This design was run with modified .lib files in place of the original ASAP7 PDK's. Gate delays, capacitances and power were changed (see the excerpt below), so these are not the results of the original ASAP7. The PDK's .lef, .gds and wire RC files are unchanged.

--- src/rtl/fetch_arm.sv ---
// ARM-state instruction fetch unit: AHB-Lite read master feeding a DEPTH-entry
// prefetch queue whose head word is presented to the decoder.
module fetch_arm #(
  parameter int unsigned DEPTH        = 4,
  parameter logic [31:0] RESET_VECTOR = 32'h0000_0000
) (
  input  logic        clk,
  input  logic        rst,
  output logic [31:0] HADDR,
  output logic [1:0]  HTRANS,
  output logic [2:0]  HSIZE,
  output logic        HWRITE,
  input  logic [31:0] HRDATA,
  input  logic        HREADY,
  input  logic        HRESP,
  output logic [31:0] code,
  output logic [31:0] code_pc,
  output logic        code_valid,
  output logic        code_abort,
  input  logic        code_ready,
  input  logic        branch,
  input  logic [31:0] branch_addr
);

  localparam int unsigned AW = (DEPTH > 1) ? $clog2(DEPTH) : 1;
  localparam int unsigned CW = AW + 1;

  typedef enum logic [1:0] {
    TR_IDLE   = 2'b00,
    TR_NONSEQ = 2'b10,
    TR_SEQ    = 2'b11
  } trans_t;

  // Bus-side state
  trans_t      trans_q, trans_n;
  logic [31:0] fetch_pc, fetch_pc_n;
  logic        addr_disc, addr_disc_n;
  logic        redir_valid, redir_valid_n;
  logic [31:0] redir_addr, redir_addr_n;
  logic        pend, pend_n;
  logic        pend_disc, pend_disc_n;
  logic [31:0] pend_tag, pend_tag_n;
  logic        halted, halted_n;

  // Queue state
  logic [31:0]   q_data  [DEPTH];
  logic [31:0]   q_pc    [DEPTH];
  logic          q_abort [DEPTH];
  logic [AW-1:0] rd_ptr, wr_ptr;
  logic [CW-1:0] count, count_n;

  logic [31:0] target, base_pc;
  logic        active, acc, push, pop, credit;
  logic        unused_addr_bits;

  assign unused_addr_bits = ^branch_addr[1:0];

  // Next-state: credit accounting, discard tracking and next address phase
  always_comb begin
    target        = {branch_addr[31:2], 2'b00};
    active        = (trans_q != TR_IDLE);
    acc           = active & HREADY;
    push          = pend & HREADY & ~pend_disc & ~branch;
    pop           = (count != '0) & code_ready & ~branch;
    count_n       = branch ? '0 : (count + CW'(push) - CW'(pop));
    pend_n        = pend;
    pend_disc_n   = pend_disc | branch;
    pend_tag_n    = pend_tag;
    trans_n       = trans_q;
    fetch_pc_n    = fetch_pc;
    addr_disc_n   = addr_disc;
    redir_valid_n = redir_valid;
    redir_addr_n  = redir_addr;
    base_pc       = fetch_pc;
    credit        = 1'b0;

    if (acc) begin
      pend_n      = 1'b1;
      pend_tag_n  = fetch_pc;
      pend_disc_n = addr_disc | branch;
    end else if (pend & HREADY) begin
      pend_n      = 1'b0;
      pend_disc_n = 1'b0;
    end

    halted_n = branch ? 1'b0 : (halted | (push & HRESP));

    credit = (({1'b0, count_n} + (CW+1)'(pend_n & ~pend_disc_n) + (CW+1)'(1))
              <= (CW+1)'(DEPTH));

    if (active & ~HREADY) begin
      // A stalled address phase cannot be withdrawn: keep it on the bus and
      // remember any redirect until it is accepted, then drop its data.
      if (branch) begin
        addr_disc_n   = 1'b1;
        redir_valid_n = 1'b1;
        redir_addr_n  = target;
      end
    end else begin
      if (branch)                   base_pc = target;
      else if (acc && redir_valid)  base_pc = redir_addr;
      else if (acc)                 base_pc = fetch_pc + 32'd4;
      fetch_pc_n    = base_pc;
      addr_disc_n   = 1'b0;
      redir_valid_n = 1'b0;
      if (!halted_n && credit)
        trans_n = (acc && !branch && !redir_valid) ? TR_SEQ : TR_NONSEQ;
      else
        trans_n = TR_IDLE;
    end
  end

  // Bus-side state register
  always_ff @(posedge clk) begin
    if (rst) begin
      trans_q     <= TR_IDLE;
      fetch_pc    <= RESET_VECTOR;
      addr_disc   <= 1'b0;
      redir_valid <= 1'b0;
      redir_addr  <= '0;
      pend        <= 1'b0;
      pend_disc   <= 1'b0;
      pend_tag    <= '0;
      halted      <= 1'b0;
      count       <= '0;
    end else begin
      trans_q     <= trans_n;
      fetch_pc    <= fetch_pc_n;
      addr_disc   <= addr_disc_n;
      redir_valid <= redir_valid_n;
      redir_addr  <= redir_addr_n;
      pend        <= pend_n;
      pend_disc   <= pend_disc_n;
      pend_tag    <= pend_tag_n;
      halted      <= halted_n;
      count       <= count_n;
    end
  end

  // Prefetch queue storage and pointers; a branch empties it
  always_ff @(posedge clk) begin
    if (rst) begin
      rd_ptr <= '0;
      wr_ptr <= '0;
      for (int unsigned i = 0; i < DEPTH; i++) begin
        q_data[i]  <= '0;
        q_pc[i]    <= '0;
        q_abort[i] <= 1'b0;
      end
    end else if (branch) begin
      rd_ptr <= '0;
      wr_ptr <= '0;
    end else begin
      if (push) begin
        q_data[wr_ptr]  <= HRESP ? '0 : HRDATA;
        q_pc[wr_ptr]    <= pend_tag;
        q_abort[wr_ptr] <= HRESP;
        wr_ptr          <= wr_ptr + AW'(1);
      end
      if (pop)
        rd_ptr <= rd_ptr + AW'(1);
    end
  end

  assign HADDR      = fetch_pc;
  assign HTRANS     = trans_q;
  assign HSIZE      = 3'b010;
  assign HWRITE     = 1'b0;
  assign code       = q_data[rd_ptr];
  assign code_pc    = q_pc[rd_ptr];
  assign code_abort = q_abort[rd_ptr];
  assign code_valid = (count != '0);

endmodule

--- config.mk ---
export PLATFORM = asap7
export DESIGN_NAME = fetch_arm
export DESIGN_NICKNAME = d
export VERILOG_FILES = /design/src/rtl/fetch_arm.sv
export SDC_FILE = /design/constraint.sdc
export NUM_CORES = 1
export LEC_CHECK = 0
export BUFFER_PORTS_ARGS = -buffer_cell BUFx4_ASAP7_75t_R
export CORE_ASPECT_RATIO = 2
export CORE_MARGIN = 1
export CORE_UTILIZATION = 55
export CORNER = WC
export DETAILED_ROUTE_END_ITERATION = 6
export HOLD_SLACK_MARGIN = 2.0
export PLACE_DENSITY = 0.83
export SLEW_MARGIN = 5
export SYNTH_ARGS = -nofsm -noshare
export SYNTH_HDL_FRONTEND = slang
export SYNTH_SLANG_ARGS = --single-unit
export WC_NLDM_LIB_FILES = /design/modified/asap7sc7p5t_AO_RVT_SS_nldm_211120.lib /design/modified/asap7sc7p5t_INVBUF_RVT_SS_nldm_220122.lib /design/modified/asap7sc7p5t_OA_RVT_SS_nldm_211120.lib /design/modified/asap7sc7p5t_SIMPLE_RVT_SS_nldm_211120.lib /design/modified/asap7sc7p5t_SEQ_RVT_SS_nldm_220123.lib
--- constraint.sdc ---
# times in ps, capacitances in fF
create_clock -name clk -period 660 [get_ports clk]
set_input_delay 33 -clock clk [delete_from_list [all_inputs] [get_ports clk]]
set_output_delay 33 -clock clk [all_outputs]
set_load 2 [all_outputs]
--- asap7_excerpts/config.mk ---
# Excerpt of asap7/config.mk
# The design's config.mk overrides what is set with ?=.
export DONT_USE_CELLS          = *x1p*_ASAP7* *xp*_ASAP7*
export DONT_USE_CELLS          += SDF* ICG*
export IO_PLACER_H             ?= M4
export IO_PLACER_V             ?= M5
export MIN_ROUTING_LAYER       ?= M2
export MIN_CLK_ROUTING_LAYER   ?= M4
export MAX_ROUTING_LAYER       ?= M7
--- asap7_excerpts/tech.lef ---
# Excerpt of asap7/lef/asap7_tech_1x_201209.lef
LAYER M1
  TYPE ROUTING ;
  DIRECTION VERTICAL ;
  PITCH 0.036 ;
  WIDTH 0.018 ;
END M1
LAYER M2
  TYPE ROUTING ;
  DIRECTION HORIZONTAL ;
  WIDTH 0.018 ;
  PITCH 0.045 0.036 ;
END M2
LAYER M3
  TYPE ROUTING ;
  DIRECTION VERTICAL ;
  PITCH 0.036 ;
  WIDTH 0.018 ;
END M3
LAYER M4
  TYPE ROUTING ;
  DIRECTION HORIZONTAL ;
  PITCH 0.048 ;
  WIDTH 0.024 ;
END M4
LAYER M5
  TYPE ROUTING ;
  DIRECTION VERTICAL ;
  PITCH 0.048 ;
  WIDTH 0.024 ;
END M5
LAYER M6
  TYPE ROUTING ;
  DIRECTION HORIZONTAL ;
  PITCH 0.064 ;
  WIDTH 0.032 ;
END M6
LAYER M7
  TYPE ROUTING ;
  DIRECTION VERTICAL ;
  PITCH 0.064 ;
  WIDTH 0.032 ;
  TYPE ROUTING ;
  DIRECTION VERTICAL ;
END M7
# Excerpt of asap7/lef/asap7sc7p5t_28_R_1x_220121a.lef
SITE asap7sc7p5t
  CLASS CORE ;
  SIZE 0.054 BY 0.270 ;
END asap7sc7p5t
--- asap7_excerpts/setRC.tcl ---
# Excerpt of asap7/setRC.tcl
# kohm/um and fF/um, for estimates until the routed wires are extracted.
set_layer_rc -layer M2 -resistance 4.62311E-02 -capacitance 1.84542E-01
set_layer_rc -layer M3 -resistance 3.63251E-02 -capacitance 1.53955E-01
set_layer_rc -layer M4 -resistance 2.03083E-02 -capacitance 1.89434E-01
set_layer_rc -layer M5 -resistance 1.93005E-02 -capacitance 1.71593E-01
set_layer_rc -layer M6 -resistance 1.18619E-02 -capacitance 1.76146E-01
set_layer_rc -layer M7 -resistance 1.25311E-02 -capacitance 1.47030E-01
set_wire_rc -signal -resistance 3.23151E-02 -capacitance 1.73323E-01
set_wire_rc -clock -resistance 5.13971E-02 -capacitance 1.44549E-01
--- asap7_excerpts/modified/cells.lib ---
/* Modified .lib (not the original ASAP7 values) */
/* Excerpt of the modified library that the flow read. It holds, for a selection of cell families,
   the type with the most instances after synthesis of the first run. Some cells of the worst setup
   path after layout of the first run are included. Delay tables are given for some arcs of that
   path, cut to the rows and columns near its slews and loads. Of an arc's conditions, only those
   that set its delay on the path are kept. The other tables are samples, cut to their first index
   points. Units and nominal conditions, the same in each file, are given once. Other cells,
   attributes and tables are omitted. */
/* /design/modified/asap7sc7p5t_AO_RVT_SS_nldm_211120.lib (modified) */
library (asap7sc7p5t_AO_RVT_SS_nldm_211120) {
  delay_model : table_lookup;
  capacitive_load_unit (1,ff);
  leakage_power_unit : "1pW";
  time_unit : "1ps";
  voltage_unit : "1V";
  nom_voltage : 0.63;
  lu_table_template (delay_template_7x7_x1) {
    variable_1 : input_net_transition;
    variable_2 : total_output_net_capacitance;
  }
  cell (AO21x1_ASAP7_75t_R) {
    area : 0.08748;
    leakage_power () {
      value : 1021.16;
    }
    pin (Y) {
      direction : output;
      function : "(A1 * A2) + (B)";
      max_capacitance : 46.08;
      timing () {
        related_pin : "B";
        timing_sense : positive_unate;
        timing_type : combinational;
        when : "(!A1 * A2)";
        cell_rise (delay_template_7x7_x1) {
          index_1 ("10, 20, 40");
          index_2 ("0.72, 1.44, 2.88");
          values ( \
            "26.2076, 32.2192, 43.7211", \
            "30.5044, 36.5107, 48.0547", \
            "37.4257, 43.5173, 55.0745" \
          );
        }
      }
    }
    pin (A1) {
      direction : input;
      capacitance : 0.514506;
    }
    pin (A2) {
      direction : input;
      capacitance : 0.528252;
    }
    pin (B) {
      direction : input;
      capacitance : 0.529141;
    }
  }
}
/* /design/modified/asap7sc7p5t_INVBUF_RVT_SS_nldm_220122.lib (modified) */
library (asap7sc7p5t_INVBUF_RVT_SS_nldm_211120) {
  lu_table_template (delay_template_7x7_x1) {
    variable_1 : input_net_transition;
    variable_2 : total_output_net_capacitance;
  }
  power_lut_template (power_template_7x7_x1) {
    variable_1 : input_transition_time;
    variable_2 : total_output_net_capacitance;
  }
  cell (BUFx24_ASAP7_75t_R) {
    area : 0.4374;
    pin (Y) {
      direction : output;
      function : "A";
      max_capacitance : 1474.56;
      timing () {
        related_pin : "A";
        timing_sense : positive_unate;
        timing_type : combinational;
        cell_fall (delay_template_7x7_x1) {
          index_1 ("40, 80");
          index_2 ("92.16, 184.32, 368.64");
          values ( \
            "60.16, 78.5394, 113.871", \
            "71.2172, 89.5768, 124.935" \
          );
        }
      }
    }
    pin (A) {
      direction : input;
      capacitance : 2.66649;
    }
  }
  cell (BUFx2_ASAP7_75t_R) {
    area : 0.0729;
    leakage_power () {
      value : 1225.84;
    }
    pin (Y) {
      direction : output;
      function : "A";
      max_capacitance : 92.16;
      internal_power () {
        related_pin : "A";
        rise_power (power_template_7x7_x1) {
          index_1 ("5, 10, 20");
          index_2 ("1.44, 2.88, 5.76");
          values ( \
            "0.0985925, 0.103083, 0.106597", \
            "0.0972295, 0.10157, 0.105121", \
            "0.0942307, 0.0979085, 0.101658" \
          );
        }
      }
    }
    pin (A) {
      direction : input;
      capacitance : 0.61793;
    }
  }
  cell (INVx1_ASAP7_75t_R) {
    area : 0.04374;
    leakage_power () {
      value : 388.937;
    }
    pin (Y) {
      direction : output;
      function : "!A";
      max_capacitance : 46.08;
      timing () {
        related_pin : "A";
        timing_sense : negative_unate;
        timing_type : combinational;
        cell_rise (delay_template_7x7_x1) {
          index_1 ("5, 10");
          index_2 ("0.72, 1.44, 2.88");
          values ( \
            "8.84307, 13.0147, 21.252", \
            "10.4179, 14.6183, 22.8651" \
          );
        }
      }
    }
    pin (A) {
      direction : input;
      capacitance : 0.601917;
    }
  }
}
/* /design/modified/asap7sc7p5t_OA_RVT_SS_nldm_211120.lib (modified) */
library (asap7sc7p5t_OA_RVT_SS_nldm_211120) {
  lu_table_template (delay_template_7x7_x1) {
    variable_1 : input_net_transition;
    variable_2 : total_output_net_capacitance;
  }
  power_lut_template (power_template_7x7_x1) {
    variable_1 : input_transition_time;
    variable_2 : total_output_net_capacitance;
  }
  cell (OA211x2_ASAP7_75t_R) {
    area : 0.11664;
    leakage_power () {
      value : 1391.73;
    }
    pin (Y) {
      direction : output;
      function : "(A1 * B * C) + (A2 * B * C)";
      max_capacitance : 92.16;
      timing () {
        related_pin : "B";
        timing_sense : positive_unate;
        timing_type : combinational;
        when : "(A1 * !A2 * C)";
        cell_rise (delay_template_7x7_x1) {
          index_1 ("40, 80, 160");
          index_2 ("1.44, 2.88, 5.76");
          values ( \
            "44.719, 50.76, 60.9154", \
            "52.9533, 59.0763, 69.3302", \
            "64.6452, 71.0059, 81.4426" \
          );
        }
      }
      internal_power () {
        related_pin : "C";
        when : "(!A1 * A2 * B)";
        rise_power (power_template_7x7_x1) {
          index_1 ("5, 10, 20");
          index_2 ("1.44, 2.88, 5.76");
          values ( \
            "0.154298, 0.158342, 0.164091", \
            "0.153573, 0.157628, 0.163431", \
            "0.152295, 0.156673, 0.162394" \
          );
        }
      }
    }
    pin (A1) {
      direction : input;
      capacitance : 0.488719;
    }
    pin (A2) {
      direction : input;
      capacitance : 0.519915;
    }
    pin (B) {
      direction : input;
      capacitance : 0.394137;
    }
    pin (C) {
      direction : input;
      capacitance : 0.405168;
    }
  }
}
/* /design/modified/asap7sc7p5t_SIMPLE_RVT_SS_nldm_211120.lib (modified) */
library (asap7sc7p5t_SIMPLE_RVT_SS_nldm_211120) {
  lu_table_template (delay_template_7x7_x1) {
    variable_1 : input_net_transition;
    variable_2 : total_output_net_capacitance;
  }
  cell (AND3x1_ASAP7_75t_R) {
    area : 0.08748;
    leakage_power () {
      value : 768.978;
    }
    pin (Y) {
      direction : output;
      function : "(A * B * C)";
      max_capacitance : 46.08;
      timing () {
        related_pin : "A";
        timing_sense : positive_unate;
        timing_type : combinational;
        cell_rise (delay_template_7x7_x1) {
          index_1 ("5, 10, 20");
          index_2 ("0.72, 1.44");
          values ( \
            "28.4794, 33.6603", \
            "29.5544, 34.7047", \
            "32.0186, 37.184" \
          );
        }
      }
    }
    pin (A) {
      direction : input;
      capacitance : 0.565128;
    }
    pin (B) {
      direction : input;
      capacitance : 0.526467;
    }
    pin (C) {
      direction : input;
      capacitance : 0.525653;
    }
  }
  cell (FAx1_ASAP7_75t_R) {
    area : 0.20412;
    leakage_power () {
      value : 2385.48;
    }
    pin (CON) {
      direction : output;
      function : "(!A * !B) + (!A * !CI) + (!B * !CI)";
      max_capacitance : 46.08;
      timing () {
        related_pin : "A";
        timing_sense : negative_unate;
        timing_type : combinational;
        cell_rise (delay_template_7x7_x1) {
          index_1 ("5, 10, 20");
          index_2 ("0.72, 1.44");
          values ( \
            "24.3802, 32.1797", \
            "25.8044, 33.6277", \
            "28.3199, 36.1711" \
          );
        }
      }
    }
    pin (SN) {
      direction : output;
      function : "(A * B * !CI) + (A * !B * CI) + (!A * B * CI) + (!A * !B * !CI)";
      max_capacitance : 46.08;
    }
    pin (A) {
      direction : input;
      capacitance : 1.78231;
    }
    pin (B) {
      direction : input;
      capacitance : 1.95016;
    }
    pin (CI) {
      direction : input;
      capacitance : 1.47987;
    }
  }
  cell (NAND2x1_ASAP7_75t_R) {
    area : 0.08748;
    leakage_power () {
      value : 1081.09;
    }
    pin (Y) {
      direction : output;
      function : "(!A) + (!B)";
      max_capacitance : 46.08;
      timing () {
        related_pin : "B";
        timing_sense : negative_unate;
        timing_type : combinational;
        cell_rise (delay_template_7x7_x1) {
          index_1 ("160, 320");
          index_2 ("0.72, 1.44");
          values ( \
            "55.7171, 71.6522", \
            "76.2692, 97.1739" \
          );
        }
      }
    }
    pin (A) {
      direction : input;
      capacitance : 0.850907;
    }
    pin (B) {
      direction : input;
      capacitance : 0.850488;
    }
  }
  cell (NOR2x1_ASAP7_75t_R) {
    area : 0.08748;
    leakage_power () {
      value : 1014.4;
    }
    pin (Y) {
      direction : output;
      function : "(!A * !B)";
      max_capacitance : 46.08;
      timing () {
        related_pin : "A";
        timing_sense : negative_unate;
        timing_type : combinational;
        cell_rise (delay_template_7x7_x1) {
          index_1 ("5, 10, 20");
          index_2 ("0.72, 1.44");
          values ( \
            "11.853, 15.8056", \
            "13.2403, 17.2222", \
            "15.6419, 19.6535" \
          );
        }
      }
    }
    pin (A) {
      direction : input;
      capacitance : 1.07183;
    }
    pin (B) {
      direction : input;
      capacitance : 1.08945;
    }
  }
  cell (OR3x1_ASAP7_75t_R) {
    area : 0.08748;
    leakage_power () {
      value : 1297.88;
    }
    pin (Y) {
      direction : output;
      function : "(A) + (B) + (C)";
      max_capacitance : 46.08;
      timing () {
        related_pin : "A";
        timing_sense : positive_unate;
        timing_type : combinational;
        cell_rise (delay_template_7x7_x1) {
          index_1 ("5, 10, 20");
          index_2 ("0.72, 1.44");
          values ( \
            "22.9085, 28.712", \
            "24.9852, 30.8173", \
            "29.1269, 34.928" \
          );
        }
      }
    }
    pin (A) {
      direction : input;
      capacitance : 0.691966;
    }
    pin (B) {
      direction : input;
      capacitance : 0.643738;
    }
    pin (C) {
      direction : input;
      capacitance : 0.644394;
    }
  }
  cell (TIEHIx1_ASAP7_75t_R) {
    area : 0.04374;
    leakage_power () {
      value : 1.03824;
    }
    pin (H) {
      direction : output;
      function : "1";
    }
  }
  cell (XNOR2x2_ASAP7_75t_R) {
    area : 0.16038;
    leakage_power () {
      value : 2295.97;
    }
    pin (Y) {
      direction : output;
      function : "(A * B) + (!A * !B)";
      max_capacitance : 92.16;
      timing () {
        related_pin : "A";
        timing_sense : positive_unate;
        timing_type : combinational;
        when : "B";
        cell_rise (delay_template_7x7_x1) {
          index_1 ("5, 10");
          index_2 ("1.44, 2.88, 5.76");
          values ( \
            "30.6146, 36.2645, 46.0266", \
            "31.8851, 37.5371, 47.3001" \
          );
        }
      }
    }
    pin (A) {
      direction : input;
      capacitance : 0.902191;
    }
    pin (B) {
      direction : input;
      capacitance : 0.858791;
    }
  }
}
/* /design/modified/asap7sc7p5t_SEQ_RVT_SS_nldm_220123.lib (modified) */
library (asap7sc7p5t_SEQ_RVT_SS_nldm_220123) {
  lu_table_template (delay_template_7x7) {
    variable_1 : input_net_transition;
    variable_2 : total_output_net_capacitance;
  }
  power_lut_template (passive_power_template_7x1) {
    variable_1 : input_transition_time;
  }
  cell (DFFHQNx1_ASAP7_75t_R) {
    area : 0.2916;
    leakage_power () {
      value : 2235.25;
    }
    pin (QN) {
      direction : output;
      function : "IQN";
      max_capacitance : 46.08;
    }
    pin (CLK) {
      direction : input;
      capacitance : 0.393041;
      internal_power () {
        when : "(!D * !QN)";
        fall_power (passive_power_template_7x1) {
          index_1 ("5, 10, 20");
          values ( \
            "0.306885, 0.305455, 0.302669" \
          );
        }
      }
    }
    pin (D) {
      direction : input;
      capacitance : 0.461759;
    }
    ff (IQN,IQNN) {
      clocked_on : "CLK";
      next_state : "!D";
    }
  }
  cell (DFFHQNx3_ASAP7_75t_R) {
    area : 0.32076;
    pin (QN) {
      direction : output;
      function : "IQN";
      max_capacitance : 92.16;
      timing () {
        related_pin : "CLK";
        timing_sense : non_unate;
        timing_type : rising_edge;
        cell_fall (delay_template_7x7) {
          index_1 ("20, 40, 80");
          index_2 ("1.44, 2.88, 5.76");
          values ( \
            "125.102, 134.173, 148.74", \
            "133.215, 142.305, 156.857", \
            "145.724, 154.805, 169.367" \
          );
        }
      }
    }
    pin (CLK) {
      direction : input;
      capacitance : 0.393777;
    }
    pin (D) {
      direction : input;
      capacitance : 0.462035;
    }
    ff (IQN,IQNN) {
      clocked_on : "CLK";
      next_state : "!D";
    }
  }
}
Results with the modified .lib:
Yosys cells after proc, flatten, opt, wreduce, memory -nomap -nowiden
Memories as Yosys holds them, arrays and structs flattened. A register that Yosys moved wholly into a read port is not among the register bits.
Cells that the tools add are included.
- register bits after elaboration: 107
- bits in writable memories: 260
- input port bits: 70
- output and inout bits: 104
- word-level logic and storage cells: 89
- memories kept: 3
- memories (name ; words ; width ; read ports ; clocked after memory_dff ; write ports ; RTL line ; source):
    q_data ; 4 ; 32 ; 1 ; 1 ; 4 ; 46 ; logic [31:0] q_data [DEPTH];
    q_pc ; 4 ; 32 ; 1 ; 1 ; 4 ; 47 ; logic [31:0] q_pc [DEPTH];
    q_abort ; 4 ; 1 ; 1 ; 1 ; 4 ; 48 ; logic q_abort [DEPTH];
- add/sub/neg operators: 7
- order comparisons: 1
- mux-type cells: 33
- bitwise gates (word level): 17
- reduce and logical (&&, ||, !) cells: 17
- operators by type and width (operator ; count):
    2-to-1 mux 32 bit ; 6
    OR reduction 32 bit ; 2
    adder 32 x 3 -> 32 bit, second input constant ; 1
    2-to-1 mux 2 bit ; 10
    2-to-1 mux 1 bit ; 16
    bitwise AND 1 bit ; 8
    nonzero test 3 bit ; 2
    adder 2 x 1 -> 2 bit, second input constant ; 2
    adder 3 x 4 -> 4 bit ; 1
    adder 4 x 1 -> 4 bit, second input constant ; 1
    bitwise AND 1 x 4 -> 4 bit ; 1
    less-or-equal comparator 4 x 3 -> 1 bit, second input constant ; 1
    logical AND 1 bit ; 4
    inverter 1 bit ; 4
    inverter 1 -> 4 bit ; 1
    AND reduction 2 bit ; 2
    OR reduction 2 bit ; 2
    adder 3 x 1 -> 3 bit ; 1
    zero test 1 bit ; 3
    2-to-1 mux 3 bit ; 1
    bitwise OR 1 bit ; 3
    subtractor 3 x 1 -> 3 bit ; 1
    nonzero test 2 bit ; 1
    OR reduction 1 bit ; 1

Logic depth before layout (Yosys ltp)
Gate-level depths: netlist of the first run.
- depth in word-level cells: 11
- gate-level depth with buffers: 12

Worst setup path after synthesis of the first run
OpenSTA, ideal clock, no wires.
- kind: reg2reg
- from: register fetch_pc[7] (netlist: HADDR[7])
- to: register fetch_pc[31] (netlist: HADDR[31])
- library setup time: 34.9 ps
- data arrival time: 567.3 ps
- data required time: 625.1 ps
- slack: 57.8 ps
- cell stages (with the launch flop): 7
- path through: DFFHQNx1 OR4x1 OR4x2 OR5x1 XNOR2x1 OR4x1 AOI21x1
- cells in the longest elaborated chain, start to end: 4
- ends and longest elaborated chain (item ; RTL line ; source):
    from (decl) ; 36 ; logic [31:0] fetch_pc, fetch_pc_n;
    from (signal assigned) ; 128 ; fetch_pc <= fetch_pc_n;
    adder 32 x 3 -> 32 bit ; 102 ; else if (acc) base_pc = fetch_pc + 32'd4;
    2-to-1 mux 32 bit ; 102 ;
    2-to-1 mux 32 bit ; 101 ; else if (acc && redir_valid) base_pc = redir_addr;
    2-to-1 mux 32 bit ; 100 ; if (branch) base_pc = target;
Every way passes these cells. The select of a mux whose other input is x is not followed.
A chain may end at the register's enable or synchronous reset.

The excerpt's cells in the synthesized netlist of the first run
- instances and area (library cell ; count ; total area (um2)):
    DFFHQNx1 ; 357 ; 104.101
    BUFx2 ; 281 ; 20.485
    INVx1 ; 274 ; 11.985
    AO21x1 ; 211 ; 18.458
    OA211x2 ; 177 ; 20.645
    NAND2x1 ; 148 ; 12.947
    OR3x1 ; 118 ; 10.323
    NOR2x1 ; 79 ; 6.911
    AND3x1 ; 65 ; 5.686
    XNOR2x2 ; 15 ; 2.406
    FAx1 ; 1 ; 0.204
    TIEHIx1 ; 1 ; 0.044
    types not in the excerpt (19) ; 314 ; 36.071
    all cells ; 2041 ; 250.266

Slew, load and delay along the final worst setup path of the first run
Loads are pin plus wire capacitance. Wire resistance can move a delay away from a plain table lookup.
- kind: reg2out
- clock arrival at the launching flip-flop: 102.2 ps
- arc by arc (library cell ; arc ; edge in and out ; wire delay to the input (ps) ; input slew (ps) ; load capacitance (fF) ; cell delay (ps) ; arrival at the output (ps)):
    DFFHQNx3 ; CLK->QN ; rise->fall ; 0.0 ; 21.7 ; 3.48 ; 137.8 ; 240.0
    BUFx24 ; A->Y ; fall->fall ; 0.3 ; 64.0 ; 170.24 ; 50.7 ; 291.0
    NAND2x1 ; B->Y ; fall->rise ; 136.5 ; 429.6 ; 0.70 ; 89.6 ; 517.1
    OA211x2 ; B->Y ; rise->rise ; 0.1 ; 110.7 ; 0.60 ; 53.8 ; 571.0
    AO21x1 ; B->Y ; rise->rise ; 0.0 ; 29.5 ; 0.74 ; 33.9 ; 605.0
    BUFx4 ; A->Y ; rise->rise ; 0.1 ; 27.6 ; 2.20 ; 33.1 ; 638.1
- data arrival time: 638.3 ps
- data required time: 627.0 ps
- slack: -11.3 ps

Results with the modified .lib:
==> flow_results.org, run 1 <==
** Status
- Result of the run :: finished, violations left
- The final reports fail on max-slew violations, negative setup slack.

** Clocking
- Maximum root-to-sink buffer count :: 3
- The clock drives ~360 sinks.
- In this run the number of H-tree levels came out at 1.
- Clock slew at reported path FFs :: 22 ps
- In this run the clock root is driven by a BUFx8_ASAP7_75t_R.
- Buffers inserted during clock tree synthesis total 16.
- TritonCTS built the clock tree.
- At the later pin of the worst-skew pair, clock insertion delay measures 102 ps.

** Yosys
- Count of distinct cell types in the synthesized netlist :: 31
- Of the total synthesized cell area, the portion taken by AND, OR, NAND and NOR gates is 0.168.
- After technology mapping, the gate count stands at approximately 2.0k.
- #FFs+latches synth :: roughly 360
- Area of the mapped netlist :: ~250 µm²
- Post-synthesis xor/xnor area fraction :: 0.0116
- For this run, the register share of the synthesized area comes to 0.416.
- After synthesis, the largest family of logic cells by area is compound AO/OA/AOI/OAI gates.
- For this run, the number of Yosys warnings is 1.
- Compound-gate portion of the synthesized area :: 0.273
- After synthesis, the mean cell area works out to 0.123 µm².
- Of the total synthesized cell area, the portion taken by full adders, half adders and majority gates is 0.000816.

** Timing
- Dividing the final minimum period by the clock period gives 1.02.
- Setup repair after global routing left no endpoint under its margin.
- Hold violation count in the final report :: 0
- Clock skew :: around 11 ps
- Number of max-slew violations in the final report :: about 110
- Rel. slew slack :: -0.398
- Minimum clock period after layout :: roughly 670 ps
- Setup violations remaining at the end of the flow were counted as 7.
- Setup slack on the critical path of the routed design comes to -11.3 ps.
- Highest achievable clock rate :: 1490 MHz
- Worst hold-check slack :: roughly 4.7 ps
- Pin slew with the least headroom to its limit :: around 450 ps

** Global route
- The first global-routing pass estimated between 8000 and 9000 µm of wire.
- Via count of the first global-routing pass :: ~17k
- GR Util All Layers :: 0.116
- Entering global routing, the biggest net connects 193 pins.
- Summed over all layers, the global routing overflow is 0.

** Power and ir drop
- Of the total power, the share spent switching nets is 0.318.
- Internal power comes to 500 µW.
- Power density over the cells :: about 2700 mW/mm²
- Combinational share of power :: 0.147
- Summed over all cells, the static leakage comes to 2.55 µW.
- Clock network fraction of design power :: 0.348
- Overall power after layout :: 737 µW
- VDD IR-drop max :: 1.82 mV
- Register share of total power :: 0.505
- For this design the total switching power over the nets is between 200 and 250 µW.

** Route
- Antenna viol nets, final :: 0
- For this run, design rule violations remaining after detail routing come to 0.
- Initial DRC Count :: 469
- Detail-routed via count per cell :: 7.69
- The first TritonRoute pass finished after 4 iterations.
- Wires add up to 5420 µm.
- Average detailed-routed wire length per instance :: ~2.3 µm
- The routed layout has approximately 18k vias.

** Setup path
- Reg2Reg Depth :: 6
- Worst Path Required :: 627 ps
- List of cells traversed by the critical path :: BUFx24 > NAND2x1 > OA211x2 > AO21x1 > BUFx4
- Critical path fanouts, max :: 192
- The endpoint identified for the worst register-to-register timing path is HADDR[31].
- Setup slack, reg-to-reg :: 37 ps
- On the worst path, the slowest cell contributes a delay of roughly 140 ps.
- Slowest stage cell, crit path :: DFFHQNx3_ASAP7_75t_R
- The critical path is of the reg2out type.
- Startpoint types :: register
- The startpoint identified for the worst register-to-register timing path is HADDR[15].
- Capturing element type of the critical path :: primary output
- At the worst endpoint, the arrival time is about 640 ps.

** Floorplanning
- Top-level I/O count :: between 150 and 200
- Cell Rows :: 111
- The floorplan step defined a die boundary enclosing 549 µm².
- From left edge to right edge, the die measures about 17 µm.
- Die outline height :: roughly 32 µm
- The total area inside the core boundary comes to about 450 µm².
- For this configuration, the core starts out at a cell density of 0.556.

** Worst hold path
- The worst hold path terminates at q_data[3][23].
- Hold path startpoint :: HRDATA[23]
- The worst hold path was traced through 4 stages.
- Path type of the worst min-delay path :: in2reg

** Placement
- Cell total after placement :: 2194
- Weighted congestion reported at the end of routability-driven placement :: 0.549
- Final HPWL DP :: 3450 µm
- The count of buffers added on input and output ports is around 160.

** Cells and area
- Summing all multi-input logic gate instances after layout gives between 100 and 150 µm².
- For this run, the post-layout net count is roughly 2.2k.
- Counting the fill cells in the layout gives 2092.
- Once layout is complete, the cells apart from fillers number roughly 2.4k.
- The top cell types in the final layout, fill and taps aside, are DFFHQNx1_ASAP7_75t_R (355), INVx1_ASAP7_75t_R (271), AO21x1_ASAP7_75t_R (210).
- The number of antenna diodes in the final layout is 0.
- Relative to the synthesized area, the layout overhead comes to 9.12%.
- Proportion of layout cells with a drive suffix above 1 :: 0.294
- Most common cell after layout, fill and taps aside :: DFFHQNx1_ASAP7_75t_R
- Registers take approximately 100 µm².

** Job
- Max-cap violations :: 0
-- cells by family (layout without fill, tap and decap cells) --
group | after synthesis | in the layout
AO/OA/AOI/OAI | 636 | 636
buffers and inverters | 555 | 641
AND/OR/NAND/NOR | 472 | 472
flip-flops | 357 | 357
XOR/XNOR | 18 | 18
other | 2 | 8
adder cells (fa/ha/maj) | 1 | 1
-- repair_timing --
item / 4_1_cts / 5_1_grt
hold endpoints to repair: 171 / 0
setup endpoints to repair: 0 / 0
resized for setup: 0 / 0
hold buffers: 133 / 0
setup buffers: 0 / 0
-- worst max-delay path by stage --
stage                     end  slack, ps  depth (start not counted)
finish                code[8]        -11                          5
global route        HADDR[31]         30                          6
CTS                 HADDR[31]         43                          6
detailed placement  HADDR[31]         55                          6
global placement    HADDR[31]         54                          6
floorplan           HADDR[31]         58                          6
-- area by class of cell --
cell class | instances | area share
clock buffer | 18 | 0.0188
clock inverter | 10 | 0.00390
inverter | 274 | 0.0443
multi-input combinational | 1127 | 0.416
sequential | 357 | 0.381
tap | 222 | 0.0237
tie | 8 | 0.00128
timing repair buffer | 339 | 0.111
-- critical path, delay by kind of cell, from the launching register on --
family | cells | cell delay (ps)
and+or+nand+nor | 1 | 90
AOI/OAI and AO/OA | 2 | 88
DFF | 1 | 138
buffers and inverters | 2 | 84
-- registers in the layout, indices dropped and copies added, names as in the netlist, 3 cells and up, named ones only --
register and count:
pend_tag 30, count 3, q_abort 4, redir_addr 30, q_pc 120, HADDR 30, q_data 128
-- layer usage --
metal / vias to the layer above / part of all wire / wire length [µm] / GRT usage
M1: 7023 / - / - / -
M2: 9843 / 0.31 / 1660 / 0.233
M3: 1161 / 0.56 / 3050 / 0.278
M4: 94 / 0.11 / 575 / 0.0221
M5: 0 / 0.025 / 133 / 0.0225
M6: 0 / 0 / 0 / 0
M7: - / 0 / 0 / 0
-- stage by stage --
stage,area (µm²),setup TNS (ps),setup WS (ps),util
floorplan,251,0,57.8,-
global placement,257,0,53.9,0.572
detailed placement,257,0,55.0,0.572
CTS,273,0,42.8,0.607
global route,273,0,29.9,0.607
finish,273,-55.7,-11.3,0.607
-- power by group through the flow --
stage          Combinational (µW)  Sequential, µW  Clock [µW]
2_1_floorplan                74.8             382           0
3_3_place_gp                 97.2             383           0
3_5_place_dp                 97.9             383           0
4_1_cts                       107             372         258
5_1_grt                       113             373         271
6_report                      108             372         256
-- synth_stat cells, drive strengths merged --
| cell | count | share of area |
|---|---|---|
| INV | 274 | 0.048 |
| AO221 | 12 | 0.0070 |
| OA22 | 5 | 0.0029 |
| OA21 | 23 | 0.0094 |
| AND2 | 22 | 0.0077 |
| NAND3 | 1 | 0.00064 |
| AOI21 | 11 | 0.0051 |
| NAND2 | 148 | 0.052 |
| OR5 | 5 | 0.0023 |
| AOI211 | 2 | 0.0014 |
| NOR3 | 4 | 0.0026 |
| TIEHI | 1 | 0.00017 |
| AOI221 | 1 | 0.00082 |
| AO21 | 211 | 0.074 |
| BUF | 281 | 0.082 |
| OR2 | 10 | 0.0035 |
| TIELO | 1 | 0.00017 |
| XOR2 | 2 | 0.0013 |
| OA211 | 177 | 0.082 |
| DFFHQN | 357 | 0.42 |
| NOR2 | 79 | 0.028 |
| OR3 | 118 | 0.041 |
| OAI21 | 90 | 0.042 |
| FA | 1 | 0.00082 |
| AO32 | 104 | 0.048 |
| OR4 | 16 | 0.0066 |
| AND4 | 4 | 0.0016 |
| XNOR2 | 16 | 0.010 |
| AND3 | 65 | 0.023 |
No activity file was read; power rests on OpenSTA's default activity.
==> run 2: changes to the inputs <==
--- a/config.mk
+++ b/config.mk
@@ -10,6 +10,7 @@
 export CORE_MARGIN = 1
 export CORE_UTILIZATION = 55
 export CORNER = WC
+export CTS_BUF_LIST = BUFx4_ASAP7_75t_R
 export DETAILED_ROUTE_END_ITERATION = 6
 export HOLD_SLACK_MARGIN = 2.0
 export PLACE_DENSITY = 0.83
Results with the modified .lib:
==> run 2 against run 1 <==
The run ends with negative setup slack unresolved; setup slack got worse by 3.5 ps; core utilization rose by 1.2 points; critical path depth rose by 1.
==> flow_results.org, run 2 (same netlist as run 1, synthesis figures left out) <==
** Status
- Violated checks :: negative setup slack
- Result of the run :: finished, violations left

** Setup path
- Measured in cells, the most critical reg-to-reg path has a length of 6.
- The endpoint identified for the worst register-to-register timing path is HADDR[31].
- Along the worst path, the maximum fanout reaches 117.
- Class of the most critical setup path :: reg2out
- Data arrival time of the critical path :: 642 ps
- The worst setup path is launched from a register.
- The startpoint identified for the worst register-to-register timing path is HADDR[15].
- Setup slack on the worst reg-to-reg path comes out at around 36 ps.
- Capturing element type of the critical path :: primary output
- At the worst endpoint, the required time is ~630 ps.
- CP Capture Point :: code[6]

** Cells and area
- Leaving out fill and tap cells, the most frequent cell in the layout is DFFHQNx1_ASAP7_75t_R.
- Final instance count without filler cells :: about 2.5k
- Synthesis-to-layout area growth :: 11.2%
- Fill cells in the final layout number approximately 2.1k.
- Commonest cells after routing, fill and taps aside :: DFFHQNx1_ASAP7_75t_R (355), INVx1_ASAP7_75t_R (280), BUFx2_ASAP7_75t_R (224)
- Final Cell Area :: about 280 µm²
- The largest registers in the layout are q_data (128), q_pc (120).
- The register with the most flip-flops in the final layout is q_data.
- The repair_antennas step left the layout with diodes totalling 0.
- Final standard cell utilization of the core :: 0.619
- Of the cells placed in the final design, the portion with a size suffix greater than 1 is 0.324.
- At the end of the flow, the number of nets in the layout was around 2.3k.
- Number of flip-flops under the largest register name :: about 130

** Route
- Length of the first detailed-routing pass in iterations :: 4
- Detail-routed via count per cell :: ~7.6
- Initial DRC Count :: between 400 and 500
- The count of nets left with antenna violations once routing finished came out at 0.
- Amount of wire on M3 after detailed routing :: between 3000 and 4000 µm
- After detailed routing, the wire length on M2 is 1630 µm.
- Across all layers, the routed design uses about 19k vias.
- Routed M4 length :: approximately 610 µm
- Dividing the detail-routed wire length by the instance count gives 2.25 µm.
- The routed design has around 5500 µm of wire.
- After detailed routing, the number of remaining DRC violations is 0.

** Floorplanning
- ~170 I/O pins were placed.
- From bottom edge to top edge, the die measures between 30 and 40 µm.
- Total die area :: roughly 550 µm²
- In this run the standard cell core region covers ~450 µm².
- Measured along the x axis, the die boundary spans around 17 µm.
- Row generation in the floorplan step produced approximately 110 rows.
- For this configuration, the core starts out at a cell density of 0.556.

** Timing
- For the pin with the worst max-slew slack, the measured transition is roughly 280 ps.
- Setup slack on the critical path of the routed design comes to -14.8 ps.
- Derived from the worst setup path, the maximum achievable clock frequency is between 1000 and 1500 MHz.
- Clock skew :: roughly 11 ps
- Measured against its own limit, the worst slew margin works out to 0.139.
- The hold violation total from the final report came to 0.
- Count of final setup violators :: 10
- Adding up every negative setup slack in the final design gives -82.3 ps.
- Number of max-slew violations in the final report :: 0
- Minimum clock period after layout :: around 670 ps
- Post-route clock period utilization :: 1.02

** Clocking
- Counting along the longest clock path gives a buffer depth of 3.
- TritonCTS built the clock tree.
- Buffers inserted during post-CTS setup optimization :: 0
- At the later pin of the worst-skew pair, clock insertion delay measures between 100 and 150 ps.
- The H-tree generated during clock tree synthesis spans 2 levels.
- The tree is rooted in a BUFx4_ASAP7_75t_R.
- CTS buffer count :: between 40 and 50
- After clock tree synthesis, the clock-pin slew on the worst setup and hold paths is ~27 ps.
- Clock tree synthesis found a total of about 360 sinks.

** Placement
- Cell total after placement :: 2194
- Setup Slack @ Placement :: between 50 and 60 ps
- Detailed placement finished with a half-perimeter wire length of ~3400 µm.
- The count of buffers added on input and output ports is between 150 and 200.
- Routability-driven placement finished with a final weighted congestion of around 0.55.
- In this run the cell area measured after placement is between 200 and 300 µm².

** Global route
- Remaining Overflow, GRT :: 0
- The via count of the first global-routing pass came to ~18k.
- Global-route wire length before repair :: approximately 8600 µm
- Maximum number of pins on one net before global-route repair :: 193
- GR Util All Layers :: 0.119

** Power and ir drop
- VDD IR-drop max :: around 0.97 mV
- Power spread over the standard cell area amounts to about 2600 mW/mm².
- For this design the static power due to leakage is roughly 2.6 µW.

** Job
- Max-cap violations in this run came to 0.

** Worst hold path
- Path type of the worst min-delay path :: in2reg
==> run 2: layout make-up <==
cell class / instances / area (µm²) / area share
tie cells: 8 / 0.350 / 0.00126
repair buffers: 401 / 35.1 / 0.126
clock inverters: 15 / 0.758 / 0.00272
multi-input cells: 1127 / 114 / 0.408
clock buffers: 56 / 5.72 / 0.0205
inverters: 274 / 12.1 / 0.0434
flip-flops and latches: 357 / 104 / 0.374
well taps: 222 / 6.47 / 0.0233
==> run 2: power breakdown <==
group          internal [µW]  switching [µW]
clock                   88.1             155
sequential               356            14.9
combinational           49.1            61.9
total                    493             232
==> run 2: worst min-delay path by stage <==
stage,from,cells after the start,slack [ps],end
2_1_floorplan,HRESP,1,49,q_abort[0]
3_3_place_gp,HRESP,2,89,q_abort[0]
3_5_place_dp,branch_addr[6],2,89,redir_addr[6]
4_1_cts,HRDATA[26],4,2,q_data[0][26]
5_1_grt,branch_addr[5],5,2,HADDR[5]
6_report,branch_addr[5],5,9,HADDR[5]
==> run 2: worst max-delay path, cell delays in order (launching register included) <==
cell                  delay [ps]
DFFHQNx3_ASAP7_75t_R         140
BUFx24_ASAP7_75t_R            51
BUFx24_ASAP7_75t_R            50
NAND2x1_ASAP7_75t_R           63
OA211x2_ASAP7_75t_R           49
AO21x1_ASAP7_75t_R            36
BUFx4_ASAP7_75t_R             35
==> run 2: metal layers <==
metal | part of all wire | track usage
M2 | 0.29 | 0.230
M5 | 0.030 | 0.0290
M6 | 0 | 0
M4 | 0.11 | 0.0259
M7 | 0 | 0
M3 | 0.57 | 0.285
==> run 2: stage by stage <==
| step | power [µW] | hold slack, ps |
|---|---|---|
| detailed placement | 481 | 89.3 |
| CTS | 726 | 2.06 |
| finish | 728 | 9.34 |
| global route | 752 | 2.30 |
| floorplan | 456 | 49.2 |
| global placement | 480 | 88.8 |
==> run 2: timing repair <==
item / 4_1_cts / 5_1_grt
hold buffers: 167 / 27
endpoints found under the setup margin: 0 / 4
endpoints found under the hold margin: 200 / 64
resized for setup: 0 / 1
==> run 3: changes to the inputs <==
--- a/config.mk
+++ b/config.mk
@@ -5,15 +5,14 @@
 export SDC_FILE = /design/constraint.sdc
 export NUM_CORES = 1
 export LEC_CHECK = 0
-export BUFFER_PORTS_ARGS = -buffer_cell BUFx4_ASAP7_75t_R
 export CORE_ASPECT_RATIO = 2
 export CORE_MARGIN = 1
-export CORE_UTILIZATION = 55
+export CORE_UTILIZATION = 35
 export CORNER = WC
 export CTS_BUF_LIST = BUFx4_ASAP7_75t_R
 export DETAILED_ROUTE_END_ITERATION = 6
-export HOLD_SLACK_MARGIN = 2.0
-export PLACE_DENSITY = 0.83
+export DONT_BUFFER_PORTS = 1
+export PLACE_DENSITY = 0.58
 export SLEW_MARGIN = 5
 export SYNTH_ARGS = -nofsm -noshare
 export SYNTH_HDL_FRONTEND = slang
Results with the modified .lib:
==> run 3 against run 2 <==
The run now ends clean; clock-buffer cell count grew 5; largest power group unchanged; largest cell class unchanged; total power grew 2.8%; combinational power barely moved; fmax increased by 3.7%.
==> flow_results.org, run 3 (same netlist as run 1, synthesis figures left out) <==
** Cells and area
- In the final layout, the share of cells above drive strength 1 is 0.340.
- Across the whole layout, storage elements account for roughly 100 µm².
- For this run, the share of the core covered by cells in the final layout is 0.395.
- Counting the fill cells in the layout gives around 3.3k.
- Leaving out fill and tap cells, the most frequent cell in the layout is BUFx2_ASAP7_75t_R.
- Counting flops per register, the top entry is q_data.
- The largest registers in the layout are q_data (128), q_pc (120).
- Synthesis-to-layout area growth :: 11.6%
- Final Cell Area :: approximately 280 µm²
- The library cells used most frequently in the layout, excluding fill and tap cells, are BUFx2_ASAP7_75t_R (433), DFFHQNx1_ASAP7_75t_R (355), INVx1_ASAP7_75t_R (280).
- Antenna diodes :: 0
- Area taken by multi-input logic gates :: between 100 and 150 µm²
- Number of flip-flops under the largest register name :: ~130
- Nets :: around 2.3k

** Setup path
- Of all nets on the critical path, the largest fanout is 6.
- STA classifies the critical path startpoint as a register.
- Reg2Reg Depth :: 9
- In this design, the stage delay of the slowest critical-path cell is between 100 and 150 ps.
- Reg2Reg Launch Point :: HADDR[5]
- Most frequent CP cell :: BUFx2_ASAP7_75t_R
- Data arrival time of the critical path :: roughly 760 ps
- Setup slack, reg-to-reg :: 9 ps
- The worst setup path is captured at a register.
- The signal on the critical path passes through OR5x1 > OR4x2 > BUFx2 > OR2x2 > OR4x1 > AO221x1 > BUFx2 > AOI21x1 > BUFx2.
- Endpoint of the worst register-to-register path :: HADDR[29]
- The worst setup path is of the reg2reg kind.
- The critical path ends at HADDR[29].
- Worst Path Required :: approximately 770 ps
- Slowest stage cell, crit path :: DFFHQNx1_ASAP7_75t_R
- Worst setup path startpoint :: HADDR[5]

** Route
- The first routing iteration left 485 violations.
- In this run the remaining antenna-violating nets after routing total 0.
- The final layout contains routed wiring with a total length of just over 6000 µm.
- In the routed design, unresolved DRC markers number 0.
- After detailed routing, the average wire length per cell comes to roughly 2.4 µm.
- Length of the first detailed-routing pass in iterations :: 4
- Detail-routed via count per cell :: 7.29
- Via count :: 18.8k

** Timing
- The final max-slew violation count was 0.
- Across the routed clock network, the largest skew measured is ~13 ps.
- Minimum clock period after layout :: around 650 ps
- Rel. slew slack :: 0.351
- For the pin with the worst max-slew slack, the measured transition is 208 ps.
- Of the available clock period, the critical path in the final layout requires 0.986.
- Setup violations remaining at the end of the flow were counted as 0.
- Highest achievable clock rate :: 1540 MHz
- Unrepaired setup endpoints after global routing :: yes
- Hold violation count in the final report :: 0
- The tightest hold path in the finished design has a slack of 11.9 ps.

** Power and ir drop
- P_int :: 499 µW
- Of the total power, combinational logic draws 0.151.
- Leakage power of the design :: around 2.5 µW
- Of the total power, the clock network draws 0.353.
- Switching share of power :: 0.329
- The share of total power dissipated in sequential elements is 0.496.
- Across the VDD grid, the largest voltage drop is between 0.9 and 1 mV.
- For this design the ratio of total power to cell area is between 2000 and 3000 mW/mm².
- In this run the power spent charging and discharging nets is between 200 and 250 µW.

** Floorplanning
- Top-level I/O count :: between 150 and 200
- The die covers approximately 830 µm².
- The die is 39.8 µm tall.
- Cell Rows :: about 140
- Std-Cell Core Area :: roughly 710 µm²
- Chip width :: between 20 and 25 µm
- The initial utilization of the core area, before any placement, comes to 0.354.

** Global route
- The first global-routing pass estimated 9240 µm of wire.
- The via count of the first global-routing pass is 17.4k.
- GR Util All Layers :: 0.0875
- For this run the aggregate overflow at the end of global routing stands at 0.
- Maximum number of pins on one net before global-route repair :: 93

** Placement
- Routability-driven placement finished with a final weighted congestion of around 0.54.
- The HPWL after detailed placement is 3690 µm.
- Port buffering added 0 buffers.
- Cell area reported after detailed placement :: between 200 and 250 µm²

** Status
- The run finished with clean final reports.

** Clocking
- Number of sinks on the clock net :: around 360
- The later pin in the worst-skew pair is clocked with a latency of between 100 and 150 ps.
- Maximum root-to-sink buffer count :: 3
- TritonCTS created between 40 and 50 clock buffers.
- Clock slew at reported path FFs :: 25 ps
- TritonCTS built the clock tree.
- The H-tree was split into 2 levels.
- Root Buffer :: BUFx4_ASAP7_75t_R

** Worst hold path
- The path class of the tightest hold or removal check is in2reg.

** Job
- Max-cap violations :: 0
==> run 3: worst min path at each step <==
stage                         start             end  slack, ps  cells past startpoint
floorplan                     HRESP      q_abort[0]         49                      1
global placement             branch          halted         28                      1
detailed placement           branch          halted         27                      1
CTS                 branch_addr[18]  redir_addr[18]        0.3                      5
global route             HRDATA[28]   q_data[2][28]        0.2                      5
finish                        HRESP      q_abort[2]         12                      4
==> run 3: per-stage QoR <==
step / setup WS, ps / power, µW / TNS [ps] / cells
2_1_floorplan: 57.8 / 456 / 0 / 2047
3_3_place_gp: 50.8 / 463 / 0 / 2086
3_5_place_dp: 50.5 / 464 / 0 / 2086
4_1_cts: 6.03 / 751 / 0 / 2542
5_1_grt: -0.100 / 777 / -0.100 / 2573
6_report: 9.44 / 748 / 0 / 2573
==> run 3: critical path, delay by kind of cell, from the launching register on <==
family | cells | cell delay [ps]
AND/OR/NAND/NOR | 4 | 339
flip-flops | 1 | 109
buffers and inverters | 3 | 102
AO/OA/AOI/OAI | 2 | 80
==> run 3: what timing repair did <==
item	in CTS	in global routing
hold endpoints to repair	283	26
setup buffers	0	5
setup endpoints to repair	0	3
hold buffers	377	26
==> run 3: power by group through the flow <==
stage / Sequential, µW / Combinational (µW) / Clock, µW
after CTS: 371 / 110 / 270
after global placement: 383 / 80.7 / 0
after floorplan: 382 / 74.8 / 0
final: 371 / 113 / 264
after global routing: 372 / 119 / 287
after detailed placement: 383 / 80.9 / 0
==> run 3: metal layers <==
metal | up-vias | routed length [µm] | share of wire | global-route usage
M1 | 7328 | - | - | -
M2 | 10200 | 2030 | 0.33 | 0.172
M3 | 1113 | 3320 | 0.54 | 0.200
M4 | 132 | 660 | 0.11 | 0.0285
M5 | 0 | 173 | 0.028 | 0.0207
M6 | 0 | 0 | 0 | 0
M7 | - | 0 | 0 | 0
==> run 3: area by class of cell <==
class | instances | share of cell area
flip-flops and latches | 357 | 0.373
repair buffers | 450 | 0.121
multi-input cells | 1127 | 0.407
clock buffers | 61 | 0.0223
inverters | 274 | 0.0433
clock inverters | 18 | 0.00350
well taps | 278 | 0.0290
tie cells | 8 | 0.00125
